The PDK used here is ASAP7 with modified .lib files: the timing, capacitance and power values were changed, while the .lef, .gds and wire RC files are unchanged. All results below are for the modified .lib, and differ from what the original PDK gives.

## src/rtl/branch_predictor_bimodal.sv

```systemverilog
// Bimodal branch predictor: a PC-indexed table of 2-bit saturating counters,
// swept to weak-not-taken after reset, with resolved/correct branch statistics.
module branch_predictor_bimodal #(
  parameter int ENTRY = 1024,
  parameter int IDX_W = 10
) (
  input  logic        clk,
  input  logic        rst,
  input  logic [31:0] pred_pc,
  output logic        pred_taken,
  input  logic        upd_valid,
  input  logic [31:0] upd_pc,
  input  logic        upd_taken,
  input  logic        upd_pred,
  output logic        ready,
  output logic [31:0] branch_count,
  output logic [31:0] correct_count
);

  typedef enum logic {INIT, RUN} state_t;

  localparam logic [IDX_W-1:0] LAST_IDX = IDX_W'(ENTRY - 1);

  state_t           state, state_d;
  logic [IDX_W-1:0] init_addr;
  logic [1:0]       ram [ENTRY];
  logic [IDX_W-1:0] pred_idx, upd_idx;
  logic             unused_pc_bits;

  function automatic logic [1:0] ctr_next(input logic [1:0] ctr, input logic up);
    if (up) return (ctr == 2'b11) ? ctr : ctr + 2'b01;
    else    return (ctr == 2'b00) ? ctr : ctr - 2'b01;
  endfunction

  function automatic logic [31:0] sat_inc(input logic [31:0] val);
    return (val == 32'hFFFF_FFFF) ? val : val + 32'd1;
  endfunction

  // Word-aligned PCs: drop the byte offset, keep IDX_W bits; upper bits alias.
  assign pred_idx = pred_pc[IDX_W+1:2];
  assign upd_idx  = upd_pc[IDX_W+1:2];
  assign unused_pc_bits = ^{pred_pc[31:IDX_W+2], pred_pc[1:0],
                            upd_pc[31:IDX_W+2], upd_pc[1:0]};

  // Read-before-write: the lookup sees the stored value, updates land next edge.
  assign pred_taken = ready & ~rst & ram[pred_idx][1];

  always_comb begin
    state_d = state;
    case (state)
      INIT:    if (init_addr == LAST_IDX) state_d = RUN;
      RUN:     state_d = RUN;
      default: state_d = INIT;
    endcase
  end

  always_ff @(posedge clk) begin
    if (rst) begin
      state         <= INIT;
      init_addr     <= '0;
      ready         <= 1'b0;
      branch_count  <= '0;
      correct_count <= '0;
    end else begin
      state <= state_d;
      ready <= (state_d == RUN);
      if (state == INIT) init_addr <= init_addr + IDX_W'(1);
      if (state == RUN && upd_valid) begin
        branch_count <= sat_inc(branch_count);
        if (upd_taken == upd_pred) correct_count <= sat_inc(correct_count);
      end
    end
  end

  // Table contents survive reset; only the INIT sweep rewrites them.
  always_ff @(posedge clk) begin
    if (!rst) begin
      if (state == INIT)
        ram[init_addr] <= 2'b01;
      else if (upd_valid)
        ram[upd_idx] <= ctr_next(ram[upd_idx], upd_taken);
    end
  end

endmodule

```

## config.mk

```make
export PLATFORM = asap7
export DESIGN_NAME = branch_predictor_bimodal
export DESIGN_NICKNAME = d
export VERILOG_FILES = /design/src/rtl/branch_predictor_bimodal.sv
export SDC_FILE = /design/constraint.sdc
export NUM_CORES = 2
export LEC_CHECK = 0
export BUFFER_PORTS_ARGS = -buffer_cell BUFx2_ASAP7_75t_R
export CORE_MARGIN = 1
export CORE_UTILIZATION = 50
export CORNER = TC
export CTS_BUF_LIST = BUFx4_ASAP7_75t_R
export DETAILED_ROUTE_END_ITERATION = 16
export PLACE_DENSITY = 0.71
export SLEW_MARGIN = 20
export SYNTH_ARGS = -nofsm -noshare
export SYNTH_HDL_FRONTEND = slang
export SYNTH_SLANG_ARGS = --single-unit
export TC_NLDM_LIB_FILES = /design/modified/asap7sc7p5t_AO_RVT_TT_nldm_211120.lib /design/modified/asap7sc7p5t_INVBUF_RVT_TT_nldm_220122.lib /design/modified/asap7sc7p5t_OA_RVT_TT_nldm_211120.lib /design/modified/asap7sc7p5t_SIMPLE_RVT_TT_nldm_211120.lib /design/modified/asap7sc7p5t_SEQ_RVT_TT_nldm_220123.lib
```

## constraint.sdc

```tcl
# times in ps, capacitances in fF
create_clock -name clk -period 543 [get_ports clk]
set_input_delay 27.15 -clock clk [delete_from_list [all_inputs] [get_ports clk]]
set_output_delay 27.15 -clock clk [all_outputs]
set_load 5 [all_outputs]
```

## asap7_excerpts/config.mk

```make
# Excerpt of asap7/config.mk
# A value set with ?= is a default, which the design's own settings replace.
export DONT_USE_CELLS          = *x1p*_ASAP7* *xp*_ASAP7*
export DONT_USE_CELLS          += SDF* ICG*
export PLACE_DENSITY ?= 0.60
export MIN_ROUTING_LAYER       ?= M2
export MIN_CLK_ROUTING_LAYER   ?= M4
export MAX_ROUTING_LAYER       ?= M7
```

## asap7_excerpts/tech.lef

```lef
# Excerpt of asap7/lef/asap7_tech_1x_201209.lef
LAYER M2
  TYPE ROUTING ;
  DIRECTION HORIZONTAL ;
  WIDTH 0.018 ;
  PITCH 0.045 0.036 ;
END M2
LAYER M3
  TYPE ROUTING ;
  DIRECTION VERTICAL ;
  PITCH 0.036 ;
  WIDTH 0.018 ;
END M3
LAYER M4
  TYPE ROUTING ;
  DIRECTION HORIZONTAL ;
  PITCH 0.048 ;
  WIDTH 0.024 ;
END M4
LAYER M5
  TYPE ROUTING ;
  DIRECTION VERTICAL ;
  PITCH 0.048 ;
  WIDTH 0.024 ;
END M5
LAYER M6
  TYPE ROUTING ;
  DIRECTION HORIZONTAL ;
  PITCH 0.064 ;
  WIDTH 0.032 ;
END M6
LAYER M7
  TYPE ROUTING ;
  DIRECTION VERTICAL ;
  PITCH 0.064 ;
  WIDTH 0.032 ;
  TYPE ROUTING ;
  DIRECTION VERTICAL ;
END M7
# Excerpt of asap7/lef/asap7sc7p5t_28_R_1x_220121a.lef
SITE asap7sc7p5t
  CLASS CORE ;
  SIZE 0.054 BY 0.270 ;
END asap7sc7p5t
```

## asap7_excerpts/setRC.tcl

```tcl
# Excerpt of asap7/setRC.tcl
# kohm/um and fF/um, for estimates until the routed wires are extracted.
set_layer_rc -layer M2 -resistance 4.62311E-02 -capacitance 1.84542E-01
set_layer_rc -layer M3 -resistance 3.63251E-02 -capacitance 1.53955E-01
set_layer_rc -layer M4 -resistance 2.03083E-02 -capacitance 1.89434E-01
set_layer_rc -layer M5 -resistance 1.93005E-02 -capacitance 1.71593E-01
set_layer_rc -layer M6 -resistance 1.18619E-02 -capacitance 1.76146E-01
set_layer_rc -layer M7 -resistance 1.25311E-02 -capacitance 1.47030E-01
set_wire_rc -signal -resistance 3.23151E-02 -capacitance 1.73323E-01
set_wire_rc -clock -resistance 5.13971E-02 -capacitance 1.44549E-01
```

## asap7_excerpts/modified/cells.lib

```liberty
/* modified .lib: these are not the original PDK's values */
/* An excerpt, not the whole library; the values are the modified ones that the flow read. Cells:
   for some kinds of gate, the type with the most instances after synthesis. It also covers part of
   the worst setup path after synthesis. Some of that path's arcs have their delay table, with only
   the index points near the path's slews and loads. Of an arc's conditions, only those that set its
   delay on the path are kept. Further tables are examples, with their first few index points only.
   Units and nominal conditions, the same in each file, are given once. Other cells, attributes and
   tables are omitted. */
/* /design/modified/asap7sc7p5t_AO_RVT_TT_nldm_211120.lib (modified) */
library (asap7sc7p5t_AO_RVT_TT_nldm_211120) {
  delay_model : table_lookup;
  capacitive_load_unit (1,ff);
  leakage_power_unit : "1pW";
  time_unit : "1ps";
  voltage_unit : "1V";
  nom_voltage : 0.7;
  lu_table_template (delay_template_7x7_x1) {
    variable_1 : input_net_transition;
    variable_2 : total_output_net_capacitance;
  }
  power_lut_template (power_template_7x7_x1) {
    variable_1 : input_transition_time;
    variable_2 : total_output_net_capacitance;
  }
  cell (AO21x1_ASAP7_75t_R) {
    area : 0.08748;
    leakage_power () {
      value : 249.946;
    }
    pin (Y) {
      direction : output;
      function : "(A1 * A2) + (B)";
      timing () {
        related_pin : "A1";
        timing_sense : positive_unate;
        timing_type : combinational;
        cell_rise (delay_template_7x7_x1) {
          index_1 ("5, 10, 20");
          index_2 ("0.72, 1.44");
          values ( \
            "12.1165, 14.4947", \
            "12.9216, 15.2986", \
            "14.4005, 16.78" \
          );
        }
      }
      internal_power () {
        related_pin : "B";
        when : "(!A1 * !A2)";
        rise_power (power_template_7x7_x1) {
          index_1 ("5, 10, 20");
          index_2 ("0.72, 1.44");
          values ( \
            "0.0667075, 0.0693832", \
            "0.0639619, 0.0664864", \
            "0.0612718, 0.0633994" \
          );
        }
      }
    }
    pin (A1) {
      direction : input;
      capacitance : 0.483742;
    }
    pin (A2) {
      direction : input;
      capacitance : 0.495917;
    }
    pin (B) {
      direction : input;
      capacitance : 0.496541;
    }
  }
}
/* /design/modified/asap7sc7p5t_INVBUF_RVT_TT_nldm_220122.lib (modified) */
library (asap7sc7p5t_INVBUF_RVT_TT_nldm_211120) {
  lu_table_template (delay_template_7x7_x1) {
    variable_1 : input_net_transition;
    variable_2 : total_output_net_capacitance;
  }
  cell (BUFx2_ASAP7_75t_R) {
    area : 0.0729;
    leakage_power () {
      value : 251.024;
    }
    pin (Y) {
      direction : output;
      function : "A";
      timing () {
        related_pin : "A";
        timing_sense : positive_unate;
        timing_type : combinational;
        cell_rise (delay_template_7x7_x1) {
          index_1 ("5, 10");
          index_2 ("1.44, 2.88");
          values ( \
            "18.853, 22.5442", \
            "20.832, 24.4456" \
          );
        }
      }
    }
    pin (A) {
      direction : input;
      capacitance : 0.464823;
    }
  }
  cell (INVx1_ASAP7_75t_R) {
    area : 0.04374;
    leakage_power () {
      value : 109.48;
    }
    pin (Y) {
      direction : output;
      function : "!A";
      timing () {
        related_pin : "A";
        timing_sense : negative_unate;
        timing_type : combinational;
        cell_rise (delay_template_7x7_x1) {
          index_1 ("5, 10");
          index_2 ("0.72, 1.44, 2.88");
          values ( \
            "8.15044, 11.6127, 18.3791", \
            "10.2652, 13.7068, 20.4292" \
          );
        }
      }
    }
    pin (A) {
      direction : input;
      capacitance : 0.582732;
    }
  }
}
/* /design/modified/asap7sc7p5t_OA_RVT_TT_nldm_211120.lib (modified) */
library (asap7sc7p5t_OA_RVT_TT_nldm_211120) {
  lu_table_template (delay_template_7x7_x1) {
    variable_1 : input_net_transition;
    variable_2 : total_output_net_capacitance;
  }
  power_lut_template (power_template_7x7_x1) {
    variable_1 : input_transition_time;
    variable_2 : total_output_net_capacitance;
  }
  cell (OA21x2_ASAP7_75t_R) {
    area : 0.10206;
    leakage_power () {
      value : 414.325;
    }
    pin (Y) {
      direction : output;
      function : "(A1 * B) + (A2 * B)";
      timing () {
        related_pin : "A1";
        timing_sense : positive_unate;
        timing_type : combinational;
        cell_rise (delay_template_7x7_x1) {
          index_1 ("5, 10");
          index_2 ("1.44, 2.88");
          values ( \
            "18.9314, 22.2414", \
            "20.2964, 23.6042" \
          );
        }
      }
      internal_power () {
        related_pin : "B";
        when : "(!A1 * A2)";
        rise_power (power_template_7x7_x1) {
          index_1 ("5, 10");
          index_2 ("1.44, 2.88");
          values ( \
            "0.090965, 0.0953608", \
            "0.0890257, 0.093289" \
          );
        }
      }
    }
    pin (A1) {
      direction : input;
      capacitance : 0.587965;
    }
    pin (A2) {
      direction : input;
      capacitance : 0.619984;
    }
    pin (B) {
      direction : input;
      capacitance : 0.607013;
    }
  }
}
/* /design/modified/asap7sc7p5t_SIMPLE_RVT_TT_nldm_211120.lib (modified) */
library (asap7sc7p5t_SIMPLE_RVT_TT_nldm_211120) {
  lu_table_template (delay_template_7x7_x1) {
    variable_1 : input_net_transition;
    variable_2 : total_output_net_capacitance;
  }
  cell (AND2x2_ASAP7_75t_R) {
    area : 0.08748;
    pin (Y) {
      direction : output;
      function : "(A * B)";
      timing () {
        related_pin : "B";
        timing_sense : positive_unate;
        timing_type : combinational;
        cell_rise (delay_template_7x7_x1) {
          index_1 ("5, 10, 20");
          index_2 ("1.44, 2.88, 5.76");
          values ( \
            "13.5712, 16.0998, 20.5048", \
            "14.7294, 17.2532, 21.6425", \
            "16.8631, 19.3682, 23.7706" \
          );
        }
      }
    }
    pin (A) {
      direction : input;
      capacitance : 0.386661;
    }
    pin (B) {
      direction : input;
      capacitance : 0.421058;
    }
  }
  cell (AND3x1_ASAP7_75t_R) {
    area : 0.08748;
    leakage_power () {
      value : 139.049;
    }
    pin (Y) {
      direction : output;
      function : "(A * B * C)";
    }
    pin (A) {
      direction : input;
      capacitance : 0.471804;
    }
    pin (B) {
      direction : input;
      capacitance : 0.442412;
    }
    pin (C) {
      direction : input;
      capacitance : 0.441832;
    }
  }
  cell (MAJx2_ASAP7_75t_R) {
    area : 0.13122;
    leakage_power () {
      value : 477.838;
    }
    pin (Y) {
      direction : output;
      function : "(A * B) + (A * C) + (B * C)";
      timing () {
        related_pin : "A";
        timing_sense : positive_unate;
        timing_type : combinational;
        cell_rise (delay_template_7x7_x1) {
          index_1 ("5, 10, 20");
          index_2 ("1.44, 2.88");
          values ( \
            "22.4607, 26.4463", \
            "23.9896, 27.9673", \
            "27.3423, 31.3044" \
          );
        }
      }
    }
    pin (A) {
      direction : input;
      capacitance : 0.591642;
    }
    pin (B) {
      direction : input;
      capacitance : 1.11643;
    }
    pin (C) {
      direction : input;
      capacitance : 0.94942;
    }
  }
  cell (NAND2x1_ASAP7_75t_R) {
    area : 0.08748;
    leakage_power () {
      value : 118.606;
    }
    pin (Y) {
      direction : output;
      function : "(!A) + (!B)";
      timing () {
        related_pin : "A";
        timing_sense : negative_unate;
        timing_type : combinational;
        cell_rise (delay_template_7x7_x1) {
          index_1 ("5, 10");
          index_2 ("0.72, 1.44");
          values ( \
            "7.8866, 10.1394", \
            "9.1903, 11.517" \
          );
        }
      }
    }
    pin (A) {
      direction : input;
      capacitance : 1.109;
    }
    pin (B) {
      direction : input;
      capacitance : 1.10917;
    }
  }
  cell (NOR2x1_ASAP7_75t_R) {
    area : 0.08748;
    leakage_power () {
      value : 108.323;
    }
    pin (Y) {
      direction : output;
      function : "(!A * !B)";
      timing () {
        related_pin : "A";
        timing_sense : negative_unate;
        timing_type : combinational;
        cell_rise (delay_template_7x7_x1) {
          index_1 ("5, 10, 20");
          index_2 ("0.72, 1.44, 2.88");
          values ( \
            "11.3953, 14.84, 21.6263", \
            "13.2414, 16.7134, 23.5349", \
            "16.1725, 20.0359, 26.894" \
          );
        }
      }
    }
    pin (A) {
      direction : input;
      capacitance : 1.00136;
    }
    pin (B) {
      direction : input;
      capacitance : 1.01718;
    }
  }
  cell (OR3x1_ASAP7_75t_R) {
    area : 0.08748;
    leakage_power () {
      value : 137.313;
    }
    pin (Y) {
      direction : output;
      function : "(A) + (B) + (C)";
      timing () {
        related_pin : "B";
        timing_sense : positive_unate;
        timing_type : combinational;
        cell_fall (delay_template_7x7_x1) {
          index_1 ("40, 80");
          index_2 ("2.88, 5.76");
          values ( \
            "48.2145, 59.2655", \
            "55.8546, 67.2327" \
          );
        }
      }
    }
    pin (A) {
      direction : input;
      capacitance : 0.680235;
    }
    pin (B) {
      direction : input;
      capacitance : 0.636021;
    }
    pin (C) {
      direction : input;
      capacitance : 0.63635;
    }
  }
  cell (XNOR2x2_ASAP7_75t_R) {
    area : 0.16038;
    leakage_power () {
      value : 515.651;
    }
    pin (Y) {
      direction : output;
      function : "(A * B) + (!A * !B)";
      timing () {
        related_pin : "B";
        timing_sense : negative_unate;
        timing_type : combinational;
        when : "!A";
        cell_rise (delay_template_7x7_x1) {
          index_1 ("5, 10, 20");
          index_2 ("1.44, 2.88");
          values ( \
            "18.8946, 21.1073", \
            "19.9241, 22.1219", \
            "21.9239, 24.1384" \
          );
        }
      }
    }
    pin (A) {
      direction : input;
      capacitance : 1.08937;
    }
    pin (B) {
      direction : input;
      capacitance : 1.05319;
    }
  }
}
/* /design/modified/asap7sc7p5t_SEQ_RVT_TT_nldm_220123.lib (modified) */
library (asap7sc7p5t_SEQ_RVT_TT_nldm_220123) {
  lu_table_template (delay_template_7x7) {
    variable_1 : input_net_transition;
    variable_2 : total_output_net_capacitance;
  }
  power_lut_template (passive_power_template_7x1) {
    variable_1 : input_transition_time;
  }
  cell (DFFHQNx1_ASAP7_75t_R) {
    area : 0.2916;
    leakage_power () {
      value : 342.308;
    }
    pin (QN) {
      direction : output;
      function : "IQN";
      timing () {
        related_pin : "CLK";
        timing_sense : non_unate;
        timing_type : rising_edge;
        cell_fall (delay_template_7x7) {
          index_1 ("5, 10");
          index_2 ("1.44, 2.88, 5.76, 11.52");
          values ( \
            "57.7172, 67.1972, 81.3632, 104.883", \
            "59.6978, 69.1787, 83.3452, 106.859" \
          );
        }
      }
    }
    pin (CLK) {
      direction : input;
      capacitance : 0.427262;
      internal_power () {
        when : "(!D * !QN)";
        fall_power (passive_power_template_7x1) {
          index_1 ("5, 10, 20");
          values ( \
            "0.453331, 0.45062, 0.44596" \
          );
        }
      }
    }
    pin (D) {
      direction : input;
      capacitance : 0.50294;
    }
    ff (IQN,IQNN) {
      clocked_on : "CLK";
      next_state : "!D";
    }
  }
}
```

The following results are with the modified .lib, not the original.
# --- Use of the excerpt's cells after synthesis ---
synth_cell_usage:
  columns: ["cell_type", "n", "area_um2"]
  rows:
  - ["DFFHQNx1", 2123, 619.067]
  - ["AO21x1", 2014, 176.185]
  - ["OA21x2", 1956, 199.629]
  - ["BUFx2", 1817, 132.459]
  - ["OR3x1", 1305, 114.161]
  - ["NAND2x1", 1273, 111.362]
  - ["INVx1", 1142, 49.951]
  - ["AND3x1", 1128, 98.677]
  - ["AND2x2", 201, 17.583]
  - ["NOR2x1", 195, 17.059]
  - ["XNOR2x2", 19, 3.047]
  - ["MAJx2", 2, 0.262]
  - ["types not in the excerpt (27)", 3021, 351.538]
  - ["all cells", 16196, 1890.982]

# --- Worst setup path after synthesis, arc by arc ---
# No wires, ideal clock.
synth_path_start:
  path_type: "register to register"
  launch_clock_arrival_ps: 0.0
synth_arcs:
  columns: ["cell_type", "arc", "edge_in_out", "in_slew_ps", "fanout", "load_fF", "cell_delay_ps", "out_arrival_ps"]
  rows:
  - ["DFFHQNx1", "CLK -> QN", "rise -> fall", 0.0, 4, 3.18, 66.7, 66.7]
  - ["OR3x1", "B -> Y", "fall -> fall", 42.0, 4, 2.90, 48.7, 115.4]
  - ["OR5x1", "E -> Y", "fall -> fall", 28.6, 3, 2.49, 63.8, 179.2]
  - ["OR5x1", "D -> Y", "fall -> fall", 31.0, 4, 3.01, 66.5, 245.7]
  - ["OR3x1", "C -> Y", "fall -> fall", 34.8, 3, 2.14, 43.2, 288.9]
  - ["OR2x2", "B -> Y", "fall -> fall", 23.4, 5, 3.66, 35.6, 324.5]
  - ["OR3x1", "C -> Y", "fall -> fall", 20.4, 8, 5.66, 54.2, 378.8]
  - ["OR2x2", "B -> Y", "fall -> fall", 47.3, 4, 2.83, 40.9, 419.6]
  - ["OR4x1", "D -> Y", "fall -> fall", 18.0, 1, 0.94, 43.2, 462.9]
  - ["XNOR2x2", "B -> Y", "fall -> rise", 17.2, 1, 0.42, 19.8, 482.7]
  - ["AND2x2", "B -> Y", "rise -> rise", 6.3, 1, 0.50, 12.2, 494.9]
synth_capture:
  arrival_ps: 494.9
  t_required_ps: 528.9
  path_slack_ps: 34.1

The following results are with the modified .lib, not the original.
==> flow_summary.json <==
{
  "powerDensity_nw_per_um2": 3920,
  "ys_ff_latch": 2123,
  "drive_gt1_frac": 0.362,
  "cts_root_buffer": "BUFx4",
  "cp.required_ps": 516,
  "maxSlewViolCount": 0,
  "worst_setup_path_end_kind": "output pin",
  "die_area_sq_um": 4030,
  "wl_per_cell_um": 3.88,
  "dp_cells": 16300,
  "whs_path_depth": 11,
  "overflow": 0,
  "status": "finished with violations",
  "critical_path_arrival_ps": 625,
  "gp_congestion": 0.648,
  "total_power_mw": 7.90,
  "ios": 135,
  "cts_buffers": 407,
  "tightest_slew_ps": 291,
  "grt_pass1_vias": 131000,
  "std_cell_rows": 227,
  "final_cells": 17100,
  "total_leakage_power_nw": 3890,
  "ys_seq_area_frac": 0.327,
  "num_vias": 165000,
  "cts_buffer_depth": 4,
  "setup_ws_ps": -109,
  "die_y_um": 63.5,
  "grt_max_degree": 127,
  "io_buffers": 90,
  "fin_skew_ps": 38.6,
  "dp_hpwl_um": 43400,
  "max_freq_ghz": 1.53,
  "ir_drop_uv": 1540,
  "routed_wl_um": 66500,
  "crit_chain": "BUFx3, NAND2x1, OA211x2, OA21x2, OR3x1, OA211x2, OR3x1, AND3x2, OR3x1, OA211x2, OR3x1, OA211x2, BUFx6f",
  "initial_core_util": 0.502,
  "synth_warnings": 1,
  "syn_inst": 16200,
  "reg2reg_depth": 17,
  "clkSinkCount": 2123,
  "synth.avg_cell_area_sq_um": 0.117,
  "start_kind": "flop",
  "antenna_cells": 0,
  "grt_pass1_wl_um": 90200,
  "route.detailed.drc": 0,
  "post-route-period-util": 1.20,
  "die_x_um": 63.5,
  "nNetsFinal": 16200,
  "post-place-ws_ps": -75.2,
  "grt.total_usage": 0.186,
  "crit_type": "flop to output pin",
  "setup_viol": 1795,
  "antenna_left": 0,
  "relSlewSlack": 0.0916,
  "crit_path_top_delay_cell": "DFFHQNx1",
  "clkLatencyLatePin_ps": 202,
  "hold_viol": 0,
  "netlist_area_sq_um": 1890,
  "viasPerCell": 9.63,
  "hold_path_class": "input pin to flop",
  "synth_fp_nets": 16300,
  "slowest_delay_ps": 64,
  "rsz0062_at_grt": "true",
  "firstDrtPassIters": 6,
  "drt_iter0_markers": 5096,
  "core-area_sq_um": 3770,
  "violations": "negative setup slack",
  "holdWs_ps": 21.5,
  "yosysUniqueCellTypes": 39,
  "clkTransAtPathRegs_ps": 20,
  "syn2layout_area_growth_pct": 6.59,
  "crit_fanout": 2,
  "maxCapViolations": 0,
  "htreeDepth": 5,
  "min_period_ps": 652,
  "cts_tree": "done"
}
-- through the flow --
step / instance area, sq um / TNS (ps) / util
final: 2020 / -38946 / 0.535
after global routing: 2020 / -26711 / 0.535
after CTS: 2000 / -593 / 0.530
after detailed placement: 1920 / -103949 / 0.510
after global placement: 1920 / -108101 / 0.510
after floorplan: 1890 / 0 / -
-- cells by family (layout without fill, tap and decap cells) --
logic type	Yosys count	after routing	share of synthesized area
AO/OA/AOI/OAI	6564	6564	0.363
XOR/XNOR	21	21	0.00178
AND/OR/NAND/NOR	4383	4383	0.204
flip-flops	2123	2123	0.327
adder cells (fa/ha/maj)	2	3	0.000139
buffers and inverters	3103	3353	0.104
-- where the power goes --
group	internal, mW	total (mW)	switching [mW]
sequential	3.65	3.65	0.00284
combinational	0.425	1.34	0.914
clock	1.14	2.91	1.77
-- state kept, by name (all words and copies together), names as in the netlist --
signal / count
branch_count: 32
ram: 2048
state: 1
init_addr: 10
correct_count: 32
-- critical path, delay by kind of cell, from the launching register on --
| kind | cells | cell delay [ps] |
|---|---|---|
| AO/OA/AOI/OAI | 5 | 156 |
| AND/OR/NAND/NOR | 6 | 154 |
| flip-flops | 1 | 64 |
| buffers and inverters | 2 | 49 |
-- cells in the final DEF, fill, tap and decap left out, types with 137 or more instances in the layout --
cell type	Yosys	final
OA21x2	1956	1956
AND2x2	201	201
BUFx4	0	591
BUFx3	114	708
BUFx6f	11	591
AO21x1	2014	2014
NAND2x1	1273	1273
OR3x1	1305	1303
OAI21x1	644	644
INVx1	1142	1132
OA211x2	1349	1349
AND3x1	1128	1127
DFFHQNx1	2123	2123
NOR2x1	195	195
OR2x2	137	137
AOI21x1	420	420
-- repair_timing --
action / in CTS / in global routing
gates cloned: 6 / 49
hold endpoints to repair: 1859 / 0
gates resized for setup: 56 / 185
hold buffers: 30 / 0
setup buffers: 23 / 27
pin swaps: 15 / 23
setup endpoints to repair: 629 / 1198
-- Yosys cell counts --
library cell | n | area share
AND2x2 | 201 | 0.0093
AND3x1 | 1128 | 0.052
AND4x1 | 6 | 0.00032
AO211x2 | 1 | 0.00012
AO21x1 | 2014 | 0.093
AO221x1 | 23 | 0.0018
AO222x2 | 3 | 0.00028
AO22x1 | 1 | 0.000069
AO32x1 | 14 | 0.00086
AO33x2 | 17 | 0.0013
AOI211x1 | 80 | 0.0074
AOI21x1 | 420 | 0.026
AOI221x1 | 1 | 0.00011
BUFx2 | 1817 | 0.070
BUFx3 | 114 | 0.0053
BUFx4f | 18 | 0.0011
BUFx6f | 11 | 0.00085
DFFHQNx1 | 2123 | 0.33
INVx1 | 1142 | 0.026
INVx2 | 1 | 0.000031
MAJx2 | 2 | 0.00014
NAND2x1 | 1273 | 0.059
NOR2x1 | 195 | 0.0090
NOR3x1 | 2 | 0.00017
OA211x2 | 1349 | 0.083
OA21x2 | 1956 | 0.11
OA221x2 | 6 | 0.00074
OA222x2 | 1 | 0.000093
OA22x2 | 2 | 0.00015
OA31x2 | 1 | 0.00012
OA33x2 | 30 | 0.0023
OAI21x1 | 644 | 0.040
OAI22x1 | 1 | 0.000077
OR2x2 | 137 | 0.0063
OR3x1 | 1305 | 0.060
OR4x1 | 131 | 0.0071
OR5x1 | 5 | 0.00031
XNOR2x2 | 19 | 0.0016
XOR2x2 | 2 | 0.00017
-- path summary, 6_finish.rpt --
path | startpoint | slack [ps] | end
worst max-delay path | ram[417][1] | -109 | pred_taken
worst min register to register | branch_count[10] | 65 | branch_count[11]
worst max register to register | ram[1][1] | -50 | ram[1020][0]
worst min-delay path | upd_pred | 21 | correct_count[31]
-- final cells by class --
| class | count | area, sq um |
|---|---|---|
| multi-input cells | 11000 | 1080 |
| well taps | 683 | 19.9 |
| repair buffers | 1522 | 183 |
| clock inverters | 106 | 7.42 |
| clock buffers | 582 | 59.4 |
| fillers | 19400 | 1750 |
| flip-flops and latches | 2123 | 619 |
| inverters | 1143 | 50.4 |
-- routing by layer --
metal	routed length (um)	track usage	vias up
M1	-	-	56700
M4	13400	0.0835	2138
M5	2980	0.0506	107
M7	4	0	-
M6	140	0.00103	6
M2	19400	0.416	88500
M3	30500	0.363	17600
No activity file was read; power rests on OpenSTA's default activity.
